===== src/rtl/puf_pkg.sv =====
// Shared types, sizes and the channel-walk helper for the PUF mux scan sequencer.
// Latency: none (types and a combinational function). Backpressure: not applicable.
package puf_pkg;

   localparam int SEL_W  = 4;
   localparam int N_CH   = 2**SEL_W;
   localparam int VOTE_N = 3;

   typedef enum logic [1:0] {
      IDLE,
      SETTLE,
      SAMPLE,
      DONE
   } scan_state_t;

   typedef struct packed {
      logic             found;
      logic [SEL_W-1:0] idx;
   } next_idx_t;

   // Lowest enabled channel strictly above cur. Descending walk so the lowest hit wins.
   function automatic next_idx_t next_en_idx(input logic [N_CH-1:0] mask,
                                             input logic [SEL_W-1:0] cur);
      next_idx_t r;
      r = '0;
      for (int i = N_CH-1; i >= 0; i--) begin
         if (mask[i] && (i > int'(cur))) begin
            r.found = 1'b1;
            r.idx   = SEL_W'(i);
         end
      end
      return r;
   endfunction

endpackage


===== src/rtl/puf_mux_scan_ctrl_if.sv =====
// Scan request / response handshake plus the mux select and mux sample lines.
// Latency: wires only. Backpressure: resp_valid is held until resp_ack.
interface puf_mux_scan_ctrl_if;
   import puf_pkg::*;

   logic             start;
   logic [N_CH-1:0]  ch_mask;
   logic             mux_out;
   logic [SEL_W-1:0] sel;
   logic             busy;
   logic             resp_valid;
   logic [N_CH-1:0]  resp;
   logic             resp_ack;

   modport master (
      output start, ch_mask, mux_out, resp_ack,
      input  sel, busy, resp_valid, resp
   );

   modport slave (
      input  start, ch_mask, mux_out, resp_ack,
      output sel, busy, resp_valid, resp
   );

endinterface


===== src/rtl/puf_settle_timer.sv =====
// Loadable 8-bit down-counter; expire is high while the count sits at zero.
// Latency: load visible next cycle. Backpressure: none; dec is ignored at zero.
module puf_settle_timer (
   input  logic       clk,
   input  logic       rst_n,
   input  logic       load,
   input  logic [7:0] load_val,
   input  logic       dec,
   output logic       expire
);

   logic [7:0] cnt_q;

   always_ff @(posedge clk or negedge rst_n) begin
      if (!rst_n) begin
         cnt_q <= '0;
      end else if (load) begin
         cnt_q <= load_val;
      end else if (dec && (cnt_q != 8'd0)) begin
         cnt_q <= cnt_q - 8'd1;
      end
   end

   assign expire = (cnt_q == 8'd0);

endmodule


===== src/rtl/puf_mux_scan_ctrl.sv =====
// Walks sel over enabled channels, settles, samples mux_out into a 16-bit response word.
// Latency: k*(SETTLE_CYC+1) cycles for k enabled channels (x3 with PUF_VOTE_EN majority voting).
// Backpressure: response held with resp_valid until resp_ack; start is ignored while busy.
module puf_mux_scan_ctrl
   import puf_pkg::*;
#(
   parameter int SETTLE_CYC = 4
) (
   input logic                clk,
   input logic                rst_n,
   puf_mux_scan_ctrl_if.slave bus
);

   scan_state_t      state_q, state_d;
   logic [SEL_W-1:0] sel_q, sel_d;
   logic [N_CH-1:0]  mask_q, mask_d;
   logic [N_CH-1:0]  resp_q, resp_d;
   logic             tmr_load, tmr_dec, tmr_exp;
   next_idx_t        first, nxt;

`ifdef PUF_VOTE_EN
   logic [1:0]       vcnt_q, vcnt_d;
   logic [1:0]       ones_q, ones_d;
   logic [1:0]       vote_sum;
`endif

   puf_settle_timer u_timer (
      .clk      (clk),
      .rst_n    (rst_n),
      .load     (tmr_load),
      .load_val (8'(SETTLE_CYC - 1)),
      .dec      (tmr_dec),
      .expire   (tmr_exp)
   );

   always_ff @(posedge clk or negedge rst_n) begin
      if (!rst_n) begin
         state_q <= IDLE;
         sel_q   <= '0;
         mask_q  <= '0;
         resp_q  <= '0;
`ifdef PUF_VOTE_EN
         vcnt_q  <= '0;
         ones_q  <= '0;
`endif
      end else begin
         state_q <= state_d;
         sel_q   <= sel_d;
         mask_q  <= mask_d;
         resp_q  <= resp_d;
`ifdef PUF_VOTE_EN
         vcnt_q  <= vcnt_d;
         ones_q  <= ones_d;
`endif
      end
   end

   always_comb begin
      state_d  = state_q;
      sel_d    = sel_q;
      mask_d   = mask_q;
      resp_d   = resp_q;
      tmr_load = 1'b0;
      tmr_dec  = 1'b0;
`ifdef PUF_VOTE_EN
      vcnt_d   = vcnt_q;
      ones_d   = ones_q;
      vote_sum = ones_q + {1'b0, bus.mux_out};
`endif

      // Channel 0 has nothing below it, so it is tested directly rather than through the helper.
      first = next_en_idx(bus.ch_mask, '0);
      if (bus.ch_mask[0]) begin
         first.found = 1'b1;
         first.idx   = '0;
      end
      nxt = next_en_idx(mask_q, sel_q);

      case (state_q)
         IDLE: begin
            if (bus.start) begin
               mask_d = bus.ch_mask;
               resp_d = '0;
               if (first.found) begin
                  sel_d    = first.idx;
                  tmr_load = 1'b1;
                  state_d  = SETTLE;
               end else begin
                  state_d  = DONE;
               end
            end
         end

         SETTLE: begin
            if (tmr_exp) begin
               state_d = SAMPLE;
            end else begin
               tmr_dec = 1'b1;
            end
         end

         SAMPLE: begin
`ifdef PUF_VOTE_EN
            if (vcnt_q != 2'(VOTE_N - 1)) begin
               // Re-settle on the same channel before the next vote sample.
               vcnt_d   = vcnt_q + 2'd1;
               ones_d   = vote_sum;
               tmr_load = 1'b1;
               state_d  = SETTLE;
            end else begin
               resp_d[sel_q] = (vote_sum >= 2'd2);
               vcnt_d        = '0;
               ones_d        = '0;
               if (nxt.found) begin
                  sel_d    = nxt.idx;
                  tmr_load = 1'b1;
                  state_d  = SETTLE;
               end else begin
                  state_d  = DONE;
               end
            end
`else
            resp_d[sel_q] = bus.mux_out;
            if (nxt.found) begin
               sel_d    = nxt.idx;
               tmr_load = 1'b1;
               state_d  = SETTLE;
            end else begin
               state_d  = DONE;
            end
`endif
         end

         DONE: begin
            if (bus.resp_ack) begin
               state_d = IDLE;
            end
         end

         default: begin
            state_d = IDLE;
         end
      endcase
   end

   assign bus.sel        = sel_q;
   assign bus.busy       = (state_q != IDLE);
   assign bus.resp_valid = (state_q == DONE);
   assign bus.resp       = resp_q;

endmodule


===== src/flat_wrapper.sv =====
// flat-port wrapper written by rule: the top's interface ports become plain ports
module puf_mux_scan_ctrl_flat import puf_pkg::*;
#(
   parameter int SETTLE_CYC = 4
)
  (clk, rst_n, bus_start, bus_ch_mask, bus_mux_out, bus_resp_ack, bus_sel, bus_busy, bus_resp_valid, bus_resp);
  puf_mux_scan_ctrl_if bus_i ();
  input logic clk;
  input logic rst_n;
  input wire logic [$bits(bus_i.start)-1:0] bus_start;
  input wire logic [$bits(bus_i.ch_mask)-1:0] bus_ch_mask;
  input wire logic [$bits(bus_i.mux_out)-1:0] bus_mux_out;
  input wire logic [$bits(bus_i.resp_ack)-1:0] bus_resp_ack;
  output wire logic [$bits(bus_i.sel)-1:0] bus_sel;
  output wire logic [$bits(bus_i.busy)-1:0] bus_busy;
  output wire logic [$bits(bus_i.resp_valid)-1:0] bus_resp_valid;
  output wire logic [$bits(bus_i.resp)-1:0] bus_resp;
  assign bus_i.start = bus_start;
  assign bus_i.ch_mask = bus_ch_mask;
  assign bus_i.mux_out = bus_mux_out;
  assign bus_i.resp_ack = bus_resp_ack;
  assign bus_sel = bus_i.sel;
  assign bus_busy = bus_i.busy;
  assign bus_resp_valid = bus_i.resp_valid;
  assign bus_resp = bus_i.resp;
  puf_mux_scan_ctrl #(.SETTLE_CYC(SETTLE_CYC)) u_core (.clk(clk), .rst_n(rst_n), .bus(bus_i));
endmodule

===== config.mk =====
export PLATFORM = asap7
export DESIGN_NAME = puf_mux_scan_ctrl_flat
export DESIGN_NICKNAME = d
export VERILOG_FILES = /design/src/rtl/puf_pkg.sv /design/src/rtl/puf_mux_scan_ctrl_if.sv /design/src/rtl/puf_settle_timer.sv /design/src/rtl/puf_mux_scan_ctrl.sv /design/src/flat_wrapper.sv
export SDC_FILE = /design/constraint.sdc
export NUM_CORES = 1
export LEC_CHECK = 0
export BUFFER_PORTS_ARGS = -buffer_cell BUFx2_ASAP7_75t_R
export CAP_MARGIN = 10
export CORE_MARGIN = 1.5
export CORE_UTILIZATION = 41
export CORNER = WC
export CTS_BUF_LIST = BUFx16f_ASAP7_75t_R
export DETAILED_ROUTE_END_ITERATION = 8
export SKIP_LAST_GASP = 1
export SLEW_MARGIN = 20
export SYNTH_ARGS = -nofsm -noshare
export SYNTH_HDL_FRONTEND = slang
export SYNTH_SLANG_ARGS = --single-unit

===== constraint.sdc =====
# times in ps, capacitances in fF
create_clock -name clk -period 596 [get_ports clk]
set_input_delay 59.6 -clock clk [delete_from_list [all_inputs] [get_ports clk]]
set_output_delay 59.6 -clock clk [all_outputs]
set_load 2 [all_outputs]

# --- Yosys cells after proc, flatten, opt, wreduce, memory -nomap -nowiden ---
# Index checks and enable logic that the tools add are counted.
# Widths: inputs -> output; s select.
totals:
  ff_bits: 46
  in_bits: 21
  out_inout_bits: 22
  elab_cells: 112
classes:
  add_sub_neg: 1
  magnitude_cmp: 17
  eq_ne: 8
  muxes: 54
  reduce_logical: 27
op_table:
  columns: ["cell", "count"]
  rows:
  - ["$mux 5", 31]
  - ["$gt 4x4->1 const A", 8]
  - ["$pmux 16 s2", 1]
  - ["$logic_and 1x1->1", 17]
  - ["$bwmux 16", 1]
  - ["$gt 3x4->1 const A", 4]
  - ["$mux 16", 1]
  - ["$mux 8", 2]
  - ["$mux 4", 3]
  - ["$mux 2", 5]
  - ["$gt 2x4->1 const A", 2]
  - ["$logic_not 8->1", 1]
  - ["$pmux 2 s4", 1]
  - ["$pmux 4 s2", 1]
  - ["$reduce_bool 8->1", 1]
  - ["$sub 8x1->8 const B", 1]
  - ["$mux 1", 6]
  - ["$ne 2x1->1 const B", 3]
  - ["$reduce_bool 2->1", 3]
  - ["$lt 4x5->1 const B", 1]
  - ["$demux 1 s4", 1]
  - ["$eq 2x2->1 const B", 2]
  - ["$ge 4x1->1 const B", 1]
  - ["$gt 1x4->1 const A", 1]
  - ["7 further kinds", 9]

# --- Depth between registers and ports, before layout ---
depth:
  word_depth: 20
  depth_mapped: 9
  mapped_depth_nobuf: 7

# --- By module ---
# From an unflattened synthesis, not the netlist that was laid out.
unflattened:
  hier_cells: 369
  hier_area_um2: 46.087
modules_own_cells:
  columns: ["module", "n_inst", "cells_per_inst", "area_each_um2", "seq_area_each_um2"]
  rows:
  - ["puf_mux_scan_ctrl", 1, 308, 37.864, 14.026]
  - ["puf_settle_timer", 1, 61, 8.223, 3.033]

# --- Worst setup path after synthesis ---
# No wires, ideal clock.
synth_path:
  path_type: "reg-to-reg"
  startpoint: "reg u_core.sel_q[2] (netlist: u_core.bus.sel[2])"
  endpoint: "reg u_core.u_timer.cnt_q[7]"
  setup_ps: 32.4
  arrival_time_ps: 460.8
  path_slack_ps: 102.8
  stages_incl_launch_ff: 10
  n_path_buf: 3
  synth_period_minus_slack_ps: 493.2
  cell_sequence: "DFFASRHQNx1 BUFx3 INVx2 AOI21x1 OAI21x1 AND4x1 AO21x1 BUFx6f OA211x2 BUFx6f"
synth_between:
  elab_chain_cells: 20
  elab_cells_between_ends: 49
synth_rtl:
  columns: ["item", "line_no", "text"]
  rows:
  - ["from (decl)", "puf_mux_scan_ctrl.sv:15", "logic [SEL_W-1:0] sel_q, sel_d;"]
  - ["from (signal assigned)", "puf_mux_scan_ctrl.sv:48", "sel_q <= sel_d;"]
  - ["$gt 4x4->1", "puf_pkg.sv:27", "if (mask[i] && (i > int'(cur))) begin"]
  - ["$logic_and 1x1->1", "puf_pkg.sv:27", null]
  - ["$mux 5 (14 in series)", "puf_pkg.sv:27", null]
  - ["$mux 5 *", "puf_pkg.sv:27", null]
  - ["$mux 1 *", "puf_mux_scan_ctrl.sv:124", "if (nxt.found) begin"]
  - ["$pmux 1 s2 *", "puf_mux_scan_ctrl.sv:79", "case (state_q)"]
  - ["$mux 8 or $reduce_bool 2->1 (tied branches)", null, null]
  - ["to (signal assigned)", "puf_settle_timer.sv:18", "cnt_q <= load_val;"]
  - ["to (signal assigned)", "puf_settle_timer.sv:20", "cnt_q <= cnt_q - 8'd1;"]
  - ["to (decl)", "puf_settle_timer.sv:12", "logic [7:0] cnt_q;"]
# Every way passes the cells marked *; elsewhere a longest branch is shown, timed or not.
# A chain may end at the register's enable or synchronous reset.

# --- Final worst setup path ---
layout_path:
  startpoint: "reg u_core.sel_q[0] (netlist: u_core.bus.sel[0])"
  endpoint: "reg u_core.u_timer.cnt_q[2]"
# The elaborated chain is that of the path after synthesis.

==> impl_summary.log <==
[metrics] final routed DRC violation total: 0
[metrics] final setup skew: 3.88 ps
[metrics] Yosys cell types: 37
[metrics] standard-cell rows: 38
[metrics] cell area after layout: roughly 52 um2
[metrics] critical path required time: about 620 ps
[metrics] Setup crit end kind: flop
[metrics] average detailed-routed wire length per instance: roughly 1.7 um
[metrics] number of placed instances, taps included: just under 500
[metrics] Clock H-tree levels: 2
[metrics] placed wire-length estimate: roughly 670 um
[metrics] cell count after synthesis: about 340
[metrics] CP Max Fanout: 9
[metrics] category of the most critical setup path: flop to flop
[metrics] sequential element share of the synthesized area: 0.385
[metrics] peak ir drop on the vdd network: 2.36 mV
[metrics] Final GP Congestion: 0.543
[metrics] count of inserted antenna diode cells: 0
[metrics] clock latency reported for the late side of the worst-skew pair: between 50 and 60 ps
[metrics] classification of the worst-slack hold path: input port to asynchronous set/reset pin
[metrics] arrival time of data at the critical path endpoint: ~570 ps
[metrics] CTS hold repair buffers: 0
[metrics] Starting Density: 0.416
[metrics] actual transition at the worst max-transition pin: between 150 and 200 ps
[metrics] final net count: approximately 450
[metrics] total clock buffers created by CTS: 5
[metrics] die width: between 10 and 15 um
[metrics] number of cells upsized or downsized after cts: 0
[metrics] Yosys reg bits: 45
[metrics] pin count of the biggest net entering global routing: 35
[metrics] detailed-routing iteration count for the pre-antenna-repair pass: 3
[metrics] clk slew on worst S/H paths: between 10 and 15 ps
[metrics] post-detailed-route count of antenna-violating nets: 0
[metrics] final wirelength: between 800 and 900 um
[metrics] clock sink count: 45
[metrics] setup repair after global routing missed its margin: false
[metrics] Die Y: ~13 um
[metrics] number of I/O port buffers: 42
[metrics] final hold viol count: 0
[metrics] number of global-route vias before repair: a little under 3000
[metrics] Root Driver: BUFx16f_ASAP7_75t_R
[metrics] top flip-flop cell by instance count after synthesis: DFFASRHQNx1_ASAP7_75t_R
[metrics] wire length of the first global-routing pass: 1.43 mm
[metrics] Layout Area Growth over Synthesis: 18.0%
[metrics] time the worst path needs with I/O delays and setup: approximately 550 ps
[metrics] achievable clock frequency: approximately 1.8 GHz
[metrics] total leakage power: around 0.53 uW
[metrics] worst slack at placement: 48.4 ps
[metrics] share of cells above drive strength 1: 0.271
[metrics] global-route usage over all layers: 0.0616
[metrics] mean instance size in the synthesized netlist: about 0.13 um2
[metrics] Pins Over Slew Limit: 0
[metrics] r2r setup slk: around 47 ps
[metrics] r2r startpoint: u_core.bus.sel[0]
[metrics] I/O pin count: between 40 and 50
[metrics] initial detailed-routing violation count: 124
[metrics] maximum clock insertion buffer count: 2
[metrics] Overflow after GRT: 0
[metrics] remaining max-slew budget at the tightest pin: 0.468
[metrics] power per standard cell area: between 8000 and 9000 nW/um2
[metrics] post-synthesis instance area: 44.3 um2
[metrics] final setup slack of the worst path: between 40 and 50 ps
[metrics] max_cap viols: 0
[metrics] Post-Route Setup TNS: 0 ps
[metrics] startpoint type of the worst setup path: flop
[metrics] number of setup buffers added after CTS: 0
[metrics] drt via density: about 6.1
[metrics] # setup viols final: 0
[metrics] Synthesis Warnings: 1
[metrics] share of flip-flops with an asynchronous set or reset after synthesis: 1.00
[metrics] Placed Instance Area: ~51 um2
[metrics] count of non-filler cells in the finished layout: 500
[metrics] status: complete, no violations
[metrics] area of the die: around 180 um2
[metrics] Worst R2R Path Depth: 7
[metrics] final cycle utilization of the critical path: 0.922
[metrics] worst reg2reg path endpoint: u_core.u_timer.cnt_q[2]
[metrics] Core Footprint: 106 um2
[metrics] TritonCTS clock tree: built
[metrics] vias: slightly above 3000
synth_stat cells (all sizes together) (7+ instances only):
cell,n,area [um2]
AO21,42,3.67
AND2,17,1.72
NOR3,7,1.12
OR2,12,1.05
OR3,16,1.40
INV,45,2.00
NOR2,29,2.60
NAND2,25,2.25
AND3,19,1.66
AOI21,9,1.05
OA21,10,1.02
DFFASRHQN,45,17.1
BUF,17,1.92
OA211,8,0.933
OAI21,7,0.816
worst max path at each step:
stage | slack, ps | startpoint | cells past startpoint | end
global placement | 53 | u_core.bus.sel[0] | 7 | u_core.u_timer.cnt_q[2]
detailed placement | 48 | u_core.bus.sel[0] | 7 | u_core.u_timer.cnt_q[2]
CTS | 46 | u_core.bus.sel[0] | 7 | u_core.u_timer.cnt_q[2]
floorplan | 103 | u_core.bus.sel[2] | 9 | u_core.u_timer.cnt_q[7]
global route | 28 | u_core.bus.sel[0] | 7 | u_core.u_timer.cnt_q[2]
finish | 47 | u_core.bus.sel[0] | 7 | u_core.u_timer.cnt_q[2]
cells in the final DEF, fill, tap and decap left out, types with 7 or more instances in the layout:
cell,instances
AND2x2_ASAP7_75t_R,13
AND3x1_ASAP7_75t_R,19
AO21x1_ASAP7_75t_R,42
AOI21x1_ASAP7_75t_R,9
BUFx2_ASAP7_75t_R,48
DFFASRHQNx1_ASAP7_75t_R,45
INVx1_ASAP7_75t_R,44
NAND2x1_ASAP7_75t_R,24
NOR2x1_ASAP7_75t_R,28
NOR3x1_ASAP7_75t_R,7
OA211x2_ASAP7_75t_R,8
OA21x2_ASAP7_75t_R,10
OAI21x1_ASAP7_75t_R,7
OR2x2_ASAP7_75t_R,12
OR3x1_ASAP7_75t_R,16
TIEHIx1_ASAP7_75t_R,45
flip-flops by register name (all words and copies together), names as in the netlist:
register	flops
u_core.bus.resp	16
u_core.mask_q	15
u_core.u_timer.cnt_q	8
u_core.bus.sel	4
u_core.state_q	2
power breakdown:
part	internal (uW)	switching, uW
clock network	45.8	25.6
logic	112	119
registers	102	30.0
total	259	175
cell type report:
type	instances	area (um2)
Clock inverter	2	0.102
Sequential cell	45	17.1
Tie cell	45	1.97
Timing Repair Buffer	52	4.05
Inverter	45	2.00
Clock buffer	5	1.60
Fill cell	620	54.1
Multi-Input combinational cell	230	23.3
Tap cell	76	2.22
kinds of logic after synthesis:
family / Yosys count / share of synthesized area
compound gates: 87 / 0.209
xor+xnor: 5 / 0.0181
buf+inv: 62 / 0.0885
flops: 45 / 0.385
other cells: 1 / 0.000987
simple gates: 138 / 0.298
metrics by stage:
stage               power, uW  hold slack, ps   util
floorplan                 333            31.4      -
global placement          365            96.5  0.475
detailed placement        366            99.6  0.475
CTS                       439            38.2  0.491
global route              455            38.4  0.491
finish                    435            34.2  0.491
routing by layer:
metal | GRT usage | wire length [um] | vias up | part of all wire
M4 | 0.0196 | 56 | 22 | 0.065
M6 | 0 | 0 | 0 | 0
M1 | - | - | 1255 | -
M7 | 0 | 0 | - | 0
M2 | 0.144 | 365 | 1674 | 0.42
M5 | 0.0161 | 19 | 0 | 0.022
M3 | 0.120 | 420 | 115 | 0.49
worst max-delay path: stages (launching register included):
cell                     delay (ps)
DFFASRHQNx1_ASAP7_75t_R         138
BUFx2_ASAP7_75t_R                56
AO22x1_ASAP7_75t_R               44
NAND2x1_ASAP7_75t_R              31
AND4x1_ASAP7_75t_R               64
AO21x1_ASAP7_75t_R               75
BUFx2_ASAP7_75t_R                69
OA21x2_ASAP7_75t_R               40
Note: power is estimated with default switching activity, not from simulation.
